### config.mk
export PLATFORM = asap7
export DESIGN_NAME = rxd
export DESIGN_NICKNAME = d
export VERILOG_FILES = /design/src/rtl/uart_pkg.sv /design/src/rtl/rxd_clk.sv /design/src/rtl/rxd.sv
export SDC_FILE = /design/constraint.sdc
export NUM_CORES = 1
export LEC_CHECK = 0
export ABC_AREA = 0
export ABC_CLOCK_PERIOD_IN_PS = 710
export BUFFER_PORTS_ARGS = -buffer_cell BUFx2_ASAP7_75t_R
export CORE_MARGIN = 1.2
export CORE_UTILIZATION = 45
export CORNER = TC
export CTS_CLUSTER_SIZE = 28
export DETAILED_ROUTE_END_ITERATION = 6
export MAX_ROUTING_LAYER = M5
export SYNTH_ARGS = -nofsm -noshare
export SYNTH_HDL_FRONTEND = slang
export SYNTH_HIERARCHICAL = 1
export SYNTH_MINIMUM_KEEP_SIZE = 0
export SYNTH_SLANG_ARGS = --single-unit
export TNS_END_PERCENT = 100
### constraint.sdc
# times in ps, capacitances in fF
create_clock -name clk -period 710 [get_ports clk]
set_input_delay 106.5 -clock clk [delete_from_list [all_inputs] [get_ports clk]]
set_output_delay 106.5 -clock clk [all_outputs]
set_load 0.5 [all_outputs]
### src/rtl/uart_pkg.sv
// ---------------------------------------------------------------------------
// uart_pkg
//   Types and helpers shared by the UART receive and transmit stages.
//   Contents:
//     rx_state_t / tx_state_t   FSM state encodings
//     parity_mode_t             parity-mode encoding (NONE / ODD / EVEN)
//     log2()                    ceiling log2, minimum result 1 (counter widths)
//     calc_bit_cyc()            clocks per bit period
//     calc_half_cyc()           clocks per half bit period
// ---------------------------------------------------------------------------
package uart_pkg;

  typedef enum logic [2:0] {
    RX_IDLE       = 3'd0,
    RX_START_BIT  = 3'd1,
    RX_SHIFT_DATA = 3'd2,
    RX_PARITY     = 3'd3,
    RX_STOP       = 3'd4,
    RX_DONE       = 3'd5
  } rx_state_t;

  typedef enum logic [2:0] {
    TX_IDLE       = 3'd0,
    TX_START_BIT  = 3'd1,
    TX_SHIFT_DATA = 3'd2,
    TX_PARITY     = 3'd3,
    TX_STOP       = 3'd4
  } tx_state_t;

  typedef enum logic [1:0] {
    PAR_NONE = 2'b00,
    PAR_ODD  = 2'b01,
    PAR_EVEN = 2'b10
  } parity_mode_t;

  // Ceiling log2 with a floor of 1 so a counter always has at least one bit.
  function automatic int log2(input int value);
    int r;
    r = 1;
    for (int i = 1; i < 31; i++) begin
      if ((1 << i) < value) r = i + 1;
    end
    return r;
  endfunction

  function automatic int calc_bit_cyc(input int clk_freq, input int bps);
    return clk_freq / bps;
  endfunction

  function automatic int calc_half_cyc(input int clk_freq, input int bps);
    return (clk_freq / bps) / 2;
  endfunction

endpackage

### src/rtl/rxd_clk.sv
// ---------------------------------------------------------------------------
// rxd_clk
//   Restartable baud counter for the receiver. Counts 0..BIT_CYC-1 and wraps.
//   Ports:
//     clk        system clock
//     rst        synchronous active-high reset
//     restart    force the count back to 0 on the next edge
//     half_tick  count == HALF-1 (mid-point of the start bit)
//     bit_tick   count == BIT_CYC-1 (one full bit period since restart/wrap)
// ---------------------------------------------------------------------------
module rxd_clk
  import uart_pkg::*;
#(
  parameter int BIT_CYC = 10,
  parameter int HALF    = 5
) (
  input  logic clk,
  input  logic rst,
  input  logic restart,
  output logic half_tick,
  output logic bit_tick
);

  localparam int CW = log2(BIT_CYC);
  localparam logic [CW-1:0] HALF_M1 = CW'(HALF - 1);
  localparam logic [CW-1:0] BIT_M1  = CW'(BIT_CYC - 1);

  logic [CW-1:0] cnt;

  assign half_tick = (cnt == HALF_M1);
  assign bit_tick  = (cnt == BIT_M1);

  always_ff @(posedge clk) begin
    if (rst) begin
      cnt <= '0;
    end else if (restart || bit_tick) begin
      cnt <= '0;
    end else begin
      cnt <= cnt + 1'b1;
    end
  end

endmodule

### src/rtl/rxd.sv
// ---------------------------------------------------------------------------
// rxd
//   UART receive stage. Synchronizes uart_rx, detects the start edge, samples
//   each bit at mid-period, checks parity and stop bit, and presents the frame
//   with a one-cycle rx_done strobe.
//   Ports:
//     clk         system clock (rising edge)
//     rst         synchronous active-high reset
//     uart_rx     asynchronous serial line, idle high
//     data_frame  last received data, right-aligned (bit 0 = first bit on wire)
//     rx_done     one-cycle strobe: data_frame and error flags valid
//     parity_err  parity mismatch on last frame (always 0 for NONE)
//     frame_err   stop bit sampled low on last frame
//
//   state         | meaning
//   --------------+-----------------------------------------------------------
//   RX_IDLE       | waiting for a falling edge on the synchronized line
//   RX_START_BIT  | waiting for start-bit centre; high there = false start
//   RX_SHIFT_DATA | sampling FRAME_WD data bits, one per bit period
//   RX_PARITY     | sampling the parity bit (only when parity is enabled)
//   RX_STOP       | sampling the stop bit
//   RX_DONE       | one cycle: publish frame and flags, pulse rx_done
// ---------------------------------------------------------------------------
module rxd
  import uart_pkg::*;
#(
  parameter int    CLK_FREQUENCE = 50_000_000,
  parameter int    BPS           = 9600,
  parameter string PARITY_BIT    = "NONE",
  parameter int    FRAME_WD      = 8
) (
  input  logic                clk,
  input  logic                rst,
  input  logic                uart_rx,
  output logic [FRAME_WD-1:0] data_frame,
  output logic                rx_done,
  output logic                parity_err,
  output logic                frame_err
);

  localparam int BIT_CYC = calc_bit_cyc(CLK_FREQUENCE, BPS);
  localparam int HALF    = calc_half_cyc(CLK_FREQUENCE, BPS);

  localparam parity_mode_t PMODE = (PARITY_BIT == "ODD")  ? PAR_ODD  :
                                   (PARITY_BIT == "EVEN") ? PAR_EVEN : PAR_NONE;
  localparam logic HAS_PAR = (PMODE != PAR_NONE);
  // XOR(data, parity bit) value that flags an error.
  localparam logic PAR_BAD = (PMODE == PAR_EVEN);

  localparam logic [2:0] LAST_BIT = 3'(FRAME_WD - 1);

  if (FRAME_WD < 5 || FRAME_WD > 8) begin : g_bad_frame_wd
    $error("rxd: FRAME_WD must be in 5..8");
  end

  // Synchronizer plus one history flop for edge detection; all idle high.
  logic sync1;
  logic sync2;
  logic sync2_d;
  logic fall;

  always_ff @(posedge clk) begin
    if (rst) begin
      sync1   <= 1'b1;
      sync2   <= 1'b1;
      sync2_d <= 1'b1;
    end else begin
      sync1   <= uart_rx;
      sync2   <= sync1;
      sync2_d <= sync2;
    end
  end

  assign fall = !sync2 && sync2_d;

  rx_state_t  state;
  logic [7:0] shreg;
  logic [2:0] bit_cnt;
  logic       par_err_r;
  logic       frm_err_r;
  logic       restart;
  logic       half_tick;
  logic       bit_tick;

  // Realign the baud counter at the start edge and again at the start-bit
  // centre so every later bit_tick lands at a bit centre.
  always_comb begin
    restart = 1'b0;
    if (state == RX_IDLE && fall) begin
      restart = 1'b1;
    end else if (state == RX_START_BIT && half_tick && !sync2) begin
      restart = 1'b1;
    end
  end

  rxd_clk #(
    .BIT_CYC (BIT_CYC),
    .HALF    (HALF)
  ) u_rxd_clk (
    .clk       (clk),
    .rst       (rst),
    .restart   (restart),
    .half_tick (half_tick),
    .bit_tick  (bit_tick)
  );

  always_ff @(posedge clk) begin
    if (rst) begin
      state      <= RX_IDLE;
      shreg      <= '0;
      bit_cnt    <= '0;
      par_err_r  <= 1'b0;
      frm_err_r  <= 1'b0;
      data_frame <= '0;
      rx_done    <= 1'b0;
      parity_err <= 1'b0;
      frame_err  <= 1'b0;
    end else begin
      rx_done <= 1'b0;
      case (state)
        RX_IDLE: begin
          if (fall) state <= RX_START_BIT;
        end

        RX_START_BIT: begin
          if (half_tick) begin
            if (sync2) begin
              state <= RX_IDLE;
            end else begin
              state     <= RX_SHIFT_DATA;
              bit_cnt   <= '0;
              par_err_r <= 1'b0;
            end
          end
        end

        RX_SHIFT_DATA: begin
          if (bit_tick) begin
            shreg   <= {sync2, shreg[7:1]};
            bit_cnt <= bit_cnt + 3'd1;
            if (bit_cnt == LAST_BIT) begin
              state <= HAS_PAR ? RX_PARITY : RX_STOP;
            end
          end
        end

        RX_PARITY: begin
          if (bit_tick) begin
            par_err_r <= ((^shreg[7 -: FRAME_WD]) ^ sync2) == PAR_BAD;
            state     <= RX_STOP;
          end
        end

        RX_STOP: begin
          if (bit_tick) begin
            frm_err_r <= !sync2;
            state     <= RX_DONE;
          end
        end

        RX_DONE: begin
          // A short frame sits in the top FRAME_WD bits after right shifts.
          data_frame <= shreg[7 -: FRAME_WD];
          parity_err <= par_err_r;
          frame_err  <= frm_err_r;
          rx_done    <= 1'b1;
          state      <= RX_IDLE;
        end

        default: state <= RX_IDLE;
      endcase
    end
  end

endmodule

---- After elaboration in Yosys (flattened, before gate mapping) ----
Cells that the tools add are included.
operators by class
  div/mod/pow operators ................... 0
  $lt $le $gt $ge ......................... 0
  bitwise operators ....................... 2
  equal/unequal tests ..................... 15
  $mul .................................... 0
  reductions and logical operators ........ 16
  muxes and demuxes ....................... 19
  add/sub/neg operators ................... 2
  shift operators ......................... 0
operator list
  kind                                                                count
  3-bit two-way mux                                                   9
  3-bit case mux with 5 select lines                                  1
  13-bit by 1-bit adder with 13-bit output (second input constant)    1
  13-bit by 12-bit == test with 1-bit output (second input constant)  1
  13-bit == test (second input constant)                              1
  3-bit == test (second input constant)                               3
  2-bit != test (second input constant)                               4
  4-bit AND reduction                                                 2
  8-bit XOR reduction                                                 1
  3-bit by 2-bit == test with 1-bit output (second input constant)    2
  1-bit two-way mux                                                   6
  2-bit by 1-bit != test with 1-bit output (second input constant)    3
  3-bit case mux with 2 select lines                                  1
  6-bit AND reduction                                                 1
  1-bit logical AND                                                   4
  2-bit AND reduction                                                 2
  2-bit nonzero test                                                  2
  3-bit by 1-bit adder with 3-bit output (second input constant)      1
  3-bit by 1-bit == test with 1-bit output (second input constant)    1
  3-bit zero test                                                     1
  2-bit two-way mux                                                   1
  1-bit case mux with 2 select lines                                  1
  2-bit OR reduction                                                  1
  1-bit zero test                                                     1
  3 further kinds                                                     3
storage, ports and cells
  output and inout port bits .............. 11
  ROM bits ................................ 0
  memories ................................ 0
  register bits after elaboration ......... 43
  bits in latches ......................... 0
  RAM bits ................................ 0

---- Depth between registers and ports, before layout ----
Gate-level depths: netlist of run 1.
  depth after elaboration ................. 7
  depth in mapped cells ................... 10
  gate-level depth less buffers ........... 9

---- Hierarchy ----
Netlist of run 1, hierarchy kept.
modules (own cells, without submodules)
  module   cells an instance  instances  area an instance (um2)  seq. area each (um2)
  rxd      150                1          20.412                  8.748
  rxd_clk  64                 1          8.675                   3.791

---- Worst setup path after synthesis of run 1 ----
No wires, ideal clock.
  path type ............................... reg-to-reg
  from .................................... register u_rxd_clk.cnt[0]
  to ...................................... register u_rxd_clk.cnt[11]
  setup slack ............................. 370.3 ps
  cell stages (with the launch flop) ...... 11
  arrival ................................. 334.4 ps
  required time ........................... 704.6 ps
  period minus slack after synthesis ...... 339.7 ps
  buffers on the path ..................... 1
  path through ............................ DFFHQNx1 -> OR3x1 -> INVx1 -> AND5x1 -> AND4x1 -> AND4x2 -> AO21x1 -> NOR2x1 -> OA21x2 -> BUFx2 -> AND2x2
on the way
  word-level cells in the longest chain between the ends .. 7
  elaborated cells between the ends (all ways) .. 9
  classes of those cells .................. add/sub: 1; eq/ne: 2; mux: 2; reduce/logical: 4
RTL lines
  element                                     RTL line       RTL
  start: declaration                          rxd_clk.sv:28  logic [CW-1:0] cnt;
  start signal: assignment                    rxd_clk.sv:39  cnt <= cnt + 1'b1;
  13-bit by 12-bit == test with 1-bit output  rxd_clk.sv:30  assign half_tick = (cnt == HALF_M1);
  named net half_tick                         rxd.sv:82      logic half_tick;
  1-bit logical AND (2 in a row)              rxd.sv:91      end else if (state == RX_START_BIT && half_tick && !sync2) begin
  1-bit two-way mux                           rxd.sv:91
  1-bit two-way mux                           rxd.sv:89      if (state == RX_IDLE && fall) begin
  named net restart                           rxd.sv:81      logic restart;
  1-bit logical OR                            rxd_clk.sv:36  end else if (restart || bit_tick) begin
  2-bit OR reduction (no line)                -
The timed path passes the listed nets, and every way through them passes these cells.
A chain may end at the register's enable or synchronous reset.

---- Worst setup path after layout of run 1 ----
  from .................................... register u_rxd_clk.cnt[0]
  to ...................................... register bit_cnt[1]
on the way
  word-level cells in the longest chain between the ends .. 3
  elaborated cells between the ends (all ways) .. 5
  classes of those cells .................. eq/ne: 4; reduce/logical: 1
RTL lines
  element                                             RTL line       RTL
  13-bit == test                                      rxd_clk.sv:31  assign bit_tick = (cnt == BIT_M1);
  named net bit_tick                                  rxd.sv:83      logic bit_tick;
  2-bit by 1-bit != test with 1-bit output (no line)  -
  4-bit AND reduction (no line)                       -
  end signal: assignment                              rxd.sv:140     bit_cnt <= bit_cnt + 3'd1;
  end: declaration                                    rxd.sv:78      logic [2:0] bit_cnt;
The timed path passes the listed nets, and every way through them passes these cells.

==> results.md, run 1 <==
- Status: finished, final reports clean
- DR vias: 1777
- Resized cells post-CTS: 0
- Port buffer count: 13
- Synth cell types: 33
- Core Box Area: 62.6 sq um
- CTS tree: built
- Fin nets: 225
- Skew final: 7.39 ps
- Clk slew on worst S/H paths: 43 ps
- PD cells: 3540 nW/um^2
- Post-CTS setup buffer count: 0
- Vias per cell: 6.32
- # H-tree levels: 2
- CTS Buf Count: 5
- Layout fillers: 324
- CTS root buf: BUFx2
- Largest family of logic cells by synthesized area: simple AND/OR/NAND/NOR gates
- Most common cell in the netlist: DFFHQNx1
- Die X: 10.4 um
- Worst-case reg-to-reg path depth: 8
- Post-DP Area: 30.6 sq um
- Final worst path period share: 52.6%
- R2r setup slk: 337 ps
- Max-cap violations: 0
- Critical path class: flip-flop to flip-flop
- R2R Path Start: u_rxd_clk/cnt[0]$_SDFF_PP0_
- Unrepaired setup endpoints after global routing: no
- WHS Endpoint: sync2$_SDFF_PP1_
- Ys async rst share: 0%
- Syn. warnings: 33
- RePlAce Congestion: 0.545
- Number of synthesized register bits: 43
- Seq. cell area: 12.5 sq um
- Worst EP required: 757 ps
- Synth area leader: DFFHQNx1
- Synth top cells by count: 43 x DFFHQNx1, 28 x NAND2x1, 25 x INVx1
- Mapped Cells: 214
- Gr usage total: 6.41%
- Top_reg_cell synth: DFFHQNx1
- DIE AREA: 109 sq um
- Die Span Y: 10.4 um
- DR WL/cell: 1.49 um
- Critical Path Source Type: flip-flop
- Hold buffers post-CTS: 0
- Peak VDD IR: 753 uV
- Mean area per synthesized cell: 0.136 sq um
- Overflow after GRT: 0
- Adder-Cell Fraction of Synth Area: 0%
- Total wire length: 419 um
- Max Clk Rate: 2680 MHz
- Final setup viols: 0
- Hold WC Path Type: flip-flop to flip-flop
- Final Hold Vio Count: 0
- Share of layout cells above drive strength 1: 31.8%
- Syn_nets: 217
- Clock Sink Count: 43
- Hold_sp: sync1$_SDFF_PP1_
- Initial Utilization: 46.5%
- Post-DRT Antenna Nets: 0
- Ant. Diodes: 0
- First-pass GRT wire length: 718 um
- Top cells by area, synth: DFFHQNx1 43%, NAND2x1 8.4%, OA211x2 8.0%, INVx1 3.8%, OR3x1 3.0%
- Final Slew Violations: 0
- Seq/Total Area, Yosys: 43.1%
- Share of the synthesized area in the top cell type: 43.1%
- Residual DRC: 0
- Clock latency on the worst-skew pair: 57 ps
- Post-layout minimum cycle time: 373 ps
- CP Max Fanout: 10
- DR pass1 iterations: 3
- Post-Syn Area: 29.1 sq um
- CP endpoint kind: flip-flop
- Clock tree buffer depth: 2
- Largest net degree at the start of global routing: 24
- Vias in the first global route: 1664
- I/O pin cnt: 14
- DR iter-0 viols: 47
- Tightest Pin Transition: 174 ps
- Leak Pwr: 0.0294 uW
- R2r endpoint: bit_cnt[1]$_SDFFE_PP0P_
- Std cell rows: 29
- Fin area: 31.2 sq um
- Simple-gate portion of the synthesized area: 27.8%
- Fraction of the mapped netlist area in compound gates: 13.2%
- Hold Crit Depth: 1
- Fin Hold WS: 44.7 ps
- Total negative slack: 0 ps
- XOR/XNOR Fraction of Synth Area: 7.37%
- Hpwl dp: 298 um
- Multi-input gate area in the final layout: 14.1 sq um
- Max_slew headroom: 45.7%
- Area growth syn-to-layout: 7.12%
- Worst Path Arrival: 420 ps
placed cells by master (no fill, tap or decap), types with 2 or more instances in the layout:
| cell | instances |
|---|---|
| OR5x1 | 4 |
| BUFx2 | 19 |
| DFFHQNx1 | 43 |
| OA211x2 | 20 |
| INVx1 | 25 |
| NOR2x1 | 5 |
| AOI21x1 | 4 |
| OR3x1 | 10 |
| AND2x2 | 6 |
| OAI21x1 | 4 |
| OR2x2 | 2 |
| AND4x2 | 2 |
| XNOR2x1 | 4 |
| XOR2x2 | 4 |
| NOR2x2 | 2 |
| AND4x1 | 6 |
| INVx3 | 3 |
| AND2x4 | 2 |
| XNOR2x2 | 5 |
| OA21x2 | 2 |
| NAND2x1 | 28 |
| AND3x1 | 9 |
| OR4x1 | 6 |
layout make-up:
type,count,area share (%)
Tap cell,58,5.43
Multi-Input combinational cell,131,45.2
Clock buffer,6,1.40
Clock inverter,2,0.468
Inverter,28,4.21
Timing Repair Buffer,13,3.04
Sequential cell,43,40.2
through the flow:
| step | std cells | total power (uW) | worst slack [ps] | utilization (%) |
|---|---|---|---|---|
| 2_1_floorplan | 214 | 80.0 | 370 | - |
| 3_3_place_gp | 273 | 80.1 | 351 | 48.9 |
| 3_5_place_dp | 273 | 80.2 | 342 | 48.9 |
| 4_1_cts | 281 | 111 | 336 | 49.8 |
| 5_1_grt | 281 | 113 | 324 | 49.8 |
| 6_report | 281 | 110 | 337 | 49.8 |
how the worst max path moves through the flow:
stage                                           start                           end  slack, ps  cells after the start
after floorplan           u_rxd_clk/cnt[0]$_SDFF_PP0_  u_rxd_clk/cnt[11]$_SDFF_PP0_        370                     10
after global placement    u_rxd_clk/cnt[0]$_SDFF_PP0_       bit_cnt[1]$_SDFFE_PP0P_        351                      8
after detailed placement  u_rxd_clk/cnt[0]$_SDFF_PP0_       bit_cnt[1]$_SDFFE_PP0P_        342                      8
after CTS                 u_rxd_clk/cnt[0]$_SDFF_PP0_       bit_cnt[1]$_SDFFE_PP0P_        336                      8
after global routing      u_rxd_clk/cnt[0]$_SDFF_PP0_       bit_cnt[1]$_SDFFE_PP0P_        324                      8
final                     u_rxd_clk/cnt[0]$_SDFF_PP0_       bit_cnt[1]$_SDFFE_PP0P_        337                      8
worst max-delay path: stages, from the launching register on:
cell and delay (ps):
DFFHQNx1 76, OR3x1 46, OR5x1 56, NOR2x1 17, INVx1 22, OR4x1 77
NOR2x2 22, XNOR2x2 28, AND2x4 18
kinds of logic after synthesis:
logic type	after synthesis
compound gates	33
xor+xnor	13
buf+inv	40
flops	43
simple gates	85
state kept, by name, indices dropped and copies added (netlist names):
register,flops
shreg,8
sync2,1
frame_err,1
sync1,1
rx_done,1
bit_cnt,3
state,3
par_err_r,1
parity_err,1
u_rxd_clk/cnt,13
sync2_d,1
data_frame,8
frm_err_r,1
report_power, final:
part           internal, uW  switching, uW
sequential             71.8           1.03
clock                  9.75           23.7
combinational          1.93           2.13
total                  83.5           26.9
metal layers:
metal	wire length, um	track usage (%)
M7	0	-
M6	0	-
M5	8	1.41
M4	22	1.80
M3	198	9.35
M2	190	11.5
Power figures use the tool's default switching activity.
==> inputs of run 2 (changes only) <==
--- a/config.mk
+++ b/config.mk
@@ -6,7 +6,7 @@
 export NUM_CORES = 1
 export LEC_CHECK = 0
 export ABC_AREA = 0
-export ABC_CLOCK_PERIOD_IN_PS = 710
+export ABC_CLOCK_PERIOD_IN_PS = 300
 export BUFFER_PORTS_ARGS = -buffer_cell BUFx2_ASAP7_75t_R
 export CORE_MARGIN = 1.2
 export CORE_UTILIZATION = 45
@@ -14,6 +14,7 @@
 export CTS_CLUSTER_SIZE = 28
 export DETAILED_ROUTE_END_ITERATION = 6
 export MAX_ROUTING_LAYER = M5
+export PLACE_DENSITY = 0.66
 export SYNTH_ARGS = -nofsm -noshare
 export SYNTH_HDL_FRONTEND = slang
 export SYNTH_HIERARCHICAL = 1
==> constraint.sdc (replaced) <==
# times in ps, capacitances in fF
create_clock -name clk -period 300 [get_ports clk]
set_input_delay 45 -clock clk [delete_from_list [all_inputs] [get_ports clk]]
set_output_delay 45 -clock clk [all_outputs]
set_load 0.5 [all_outputs]
==> run 2 against run 1 <==
Net effect:
- the run now ends with setup timing unresolved
- count of clock-buffer cells in the layout grew 2
- non-clock buffer count grew 33
- die area is the same
- core utilization grew 5.7 points
- sequential power grew 130%
- power grew to 2.7 times the previous value
- final area grew 12%
- register-to-register slack lost 360 ps
- hold slack lost 39 ps
- critical path depth is the same
==> results.md, run 2 (synthesized netlist as in run 1, its figures left out) <==
- Port buffer count: 13
- PD cells: 8730 nW/um^2
- Hpwl dp: 321 um
- Hold Crit Depth: 2
- Unrepaired setup endpoints after global routing: yes
- Final worst path period share: 107%
- DR pass1 iterations: 4
- Final Hold Vio Count: 0
- Share of layout cells above drive strength 1: 41.0%
- Die Span Y: 10.4 um
- Final Slew Violations: 0
- Std cell rows: 29
- Clock power frac: 38.9%
- I/O pin cnt: 14
- DR WL/cell: 1.41 um
- Clock Sink Count: 43
- WHS Endpoint: sync1$_SDFF_PP1_
- Critical Path Source Type: flip-flop
- Overflow after GRT: 0
- Area growth syn-to-layout: 19.4%
- R2r endpoint: state[0]$_SDFFE_PP0P_
- CP endpoint kind: flip-flop
- # H-tree levels: 2
- Reg power frac: 56.3%
- Commonest non-fill, non-tap cell in the layout: DFFHQNx1
- Post-layout minimum cycle time: 320 ps
- Post-DRT Antenna Nets: 0
- Status: finished, violations left
- CTS Buf Count: 5
- R2R Path Start: u_rxd_clk/cnt[0]$_SDFF_PP0_
- Violated checks: setup timing
- CTS tree: built
- R2r setup slk: -20 ps
- Combinational share of power: 4.7%
- CTS root buf: BUFx2
- Initial Utilization: 46.5%
- Largest Register: u_rxd_clk/cnt
- Total wire length: 442 um
- Max-cap violations: 0
- Max Clk Rate: 3120 MHz
- Largest net degree at the start of global routing: 24
- Hold_sp: uart_rx
- P_int: 239 uW
- Ant. Diodes: 0
- Layout fillers: 317
- Critical path class: flip-flop to flip-flop
- Core Box Area: 62.6 sq um
- Tightest Pin Transition: 138 ps
- Fin Hold WS: 5.81 ps
- Clock latency on the worst-skew pair: 55 ps
- Fin nets: 258
- Net load switching power: 64.3 uW
- Hold buffers post-CTS: 0
- Final setup viols: 22
- Worst-case reg-to-reg path depth: 8
- Post-placement setup slack: -16.2 ps
- Top Registers: u_rxd_clk/cnt (13), data_frame (8), shreg (8)
- Residual DRC: 0
- Switching Share: 21.2%
- Setup ws final: -20.0 ps
- DIE AREA: 109 sq um
- Clk slew on worst S/H paths: 39 ps
- First-pass GRT wire length: 770 um
- RePlAce Congestion: 0.585
- DR iter-0 viols: 51
- Largest register FFs: 13
- Most frequent cells in the layout: 43 x DFFHQNx1, 29 x BUFx3, 28 x NAND2x1
- Vias per cell: 5.87
- Worst Path Arrival: 360 ps
- Peak VDD IR: 2760 uV
- Worst EP required: 340 ps
- CP Max Fanout: 5
- Gr usage total: 6.97%
- Clock tree buffer depth: 2
- Fin cells: 314
- Vias in the first global route: 1768
- Hold WC Path Type: input pin to flip-flop
- Leak Pwr: 0.0375 uW
- Dpl cells: 299
- Die X: 10.4 um
- DR vias: 1842
- Skew final: 4.70 ps
- Max_slew headroom: 56.8%
## run 2: changes by cell type in the layout (fill, tap and decap cells not counted)
cell    previous run  this run
BUFx2             19        18
BUFx24             0         1
BUFx3              0        29
BUFx4f             0         2
BUFx6f             0         4
INVx1             25        24
INVx2              1         2
INVx3              3         1
## run 2: critical path, stage by stage, from the launching register on
cell,delay [ps]
DFFHQNx1,64
OR3x1,36
OR5x1,53
NOR2x1,18
INVx2,16
AND4x1,20
OR4x1,45
OR4x1,41
AOI21x1,13
## run 2: worst max path at each step
stage / slack (ps) / endpoint / startpoint / cells after the start
after floorplan: -29 / u_rxd_clk/cnt[11]$_SDFF_PP0_ / u_rxd_clk/cnt[0]$_SDFF_PP0_ / 10
after global placement: -13 / u_rxd_clk/cnt[5]$_SDFF_PP0_ / u_rxd_clk/cnt[1]$_SDFF_PP0_ / 9
after detailed placement: -16 / state[0]$_SDFFE_PP0P_ / u_rxd_clk/cnt[1]$_SDFF_PP0_ / 9
after CTS: -22 / state[0]$_SDFFE_PP0P_ / u_rxd_clk/cnt[1]$_SDFF_PP0_ / 8
after global routing: -27 / state[0]$_SDFFE_PP0P_ / u_rxd_clk/cnt[0]$_SDFF_PP0_ / 9
final: -20 / state[0]$_SDFFE_PP0P_ / u_rxd_clk/cnt[0]$_SDFF_PP0_ / 8
## run 2: metrics by stage
step,TNS [ps],util (%),power (uW),cell area (sq um)
5_1_grt,-391,55.5,310,34.7
3_5_place_dp,-171,52.6,192,32.9
3_3_place_gp,-150,52.6,192,32.9
2_1_floorplan,-420,-,190,29.3
4_1_cts,-204,55.1,305,34.5
6_report,-209,55.5,303,34.7
## run 2: area by class of cell
cell class              count  area (sq um)  area share (%)
multi-input cells         131          14.1            40.5
flip-flops and latches     43          12.5            36.1
repair buffers             46          4.07            11.7
well taps                  58          1.69            4.87
inverters                  28          1.33            3.82
clock buffers               8          1.04            2.98
## run 2: power by group through the flow
stage / combinational (uW) / clock, uW / sequential (uW)
after global routing: 15.2 / 124 / 171
final: 14.4 / 118 / 171
after CTS: 14.3 / 120 / 171
after global placement: 13.6 / 0 / 179
after detailed placement: 13.6 / 0 / 179
after floorplan: 10.2 / 0 / 180
## run 2: routing by layer
layer  track usage (%)  wire [um]  up-vias
M2                13.2        209      983
M1                   -          -      796
M7                   -          0        -
M6                   -          0        0
M4                1.36         19        7
M3                9.97        204       56
M5                1.60          8        0
## run 2: what timing repair did
action | 4_1_cts | 5_1_grt
setup buffers | 5 | 3
endpoints found under the setup margin | 20 | 27
pin swaps | 11 | 10
gates resized for setup | 2 | 3
hold endpoints to repair | 0 | 0
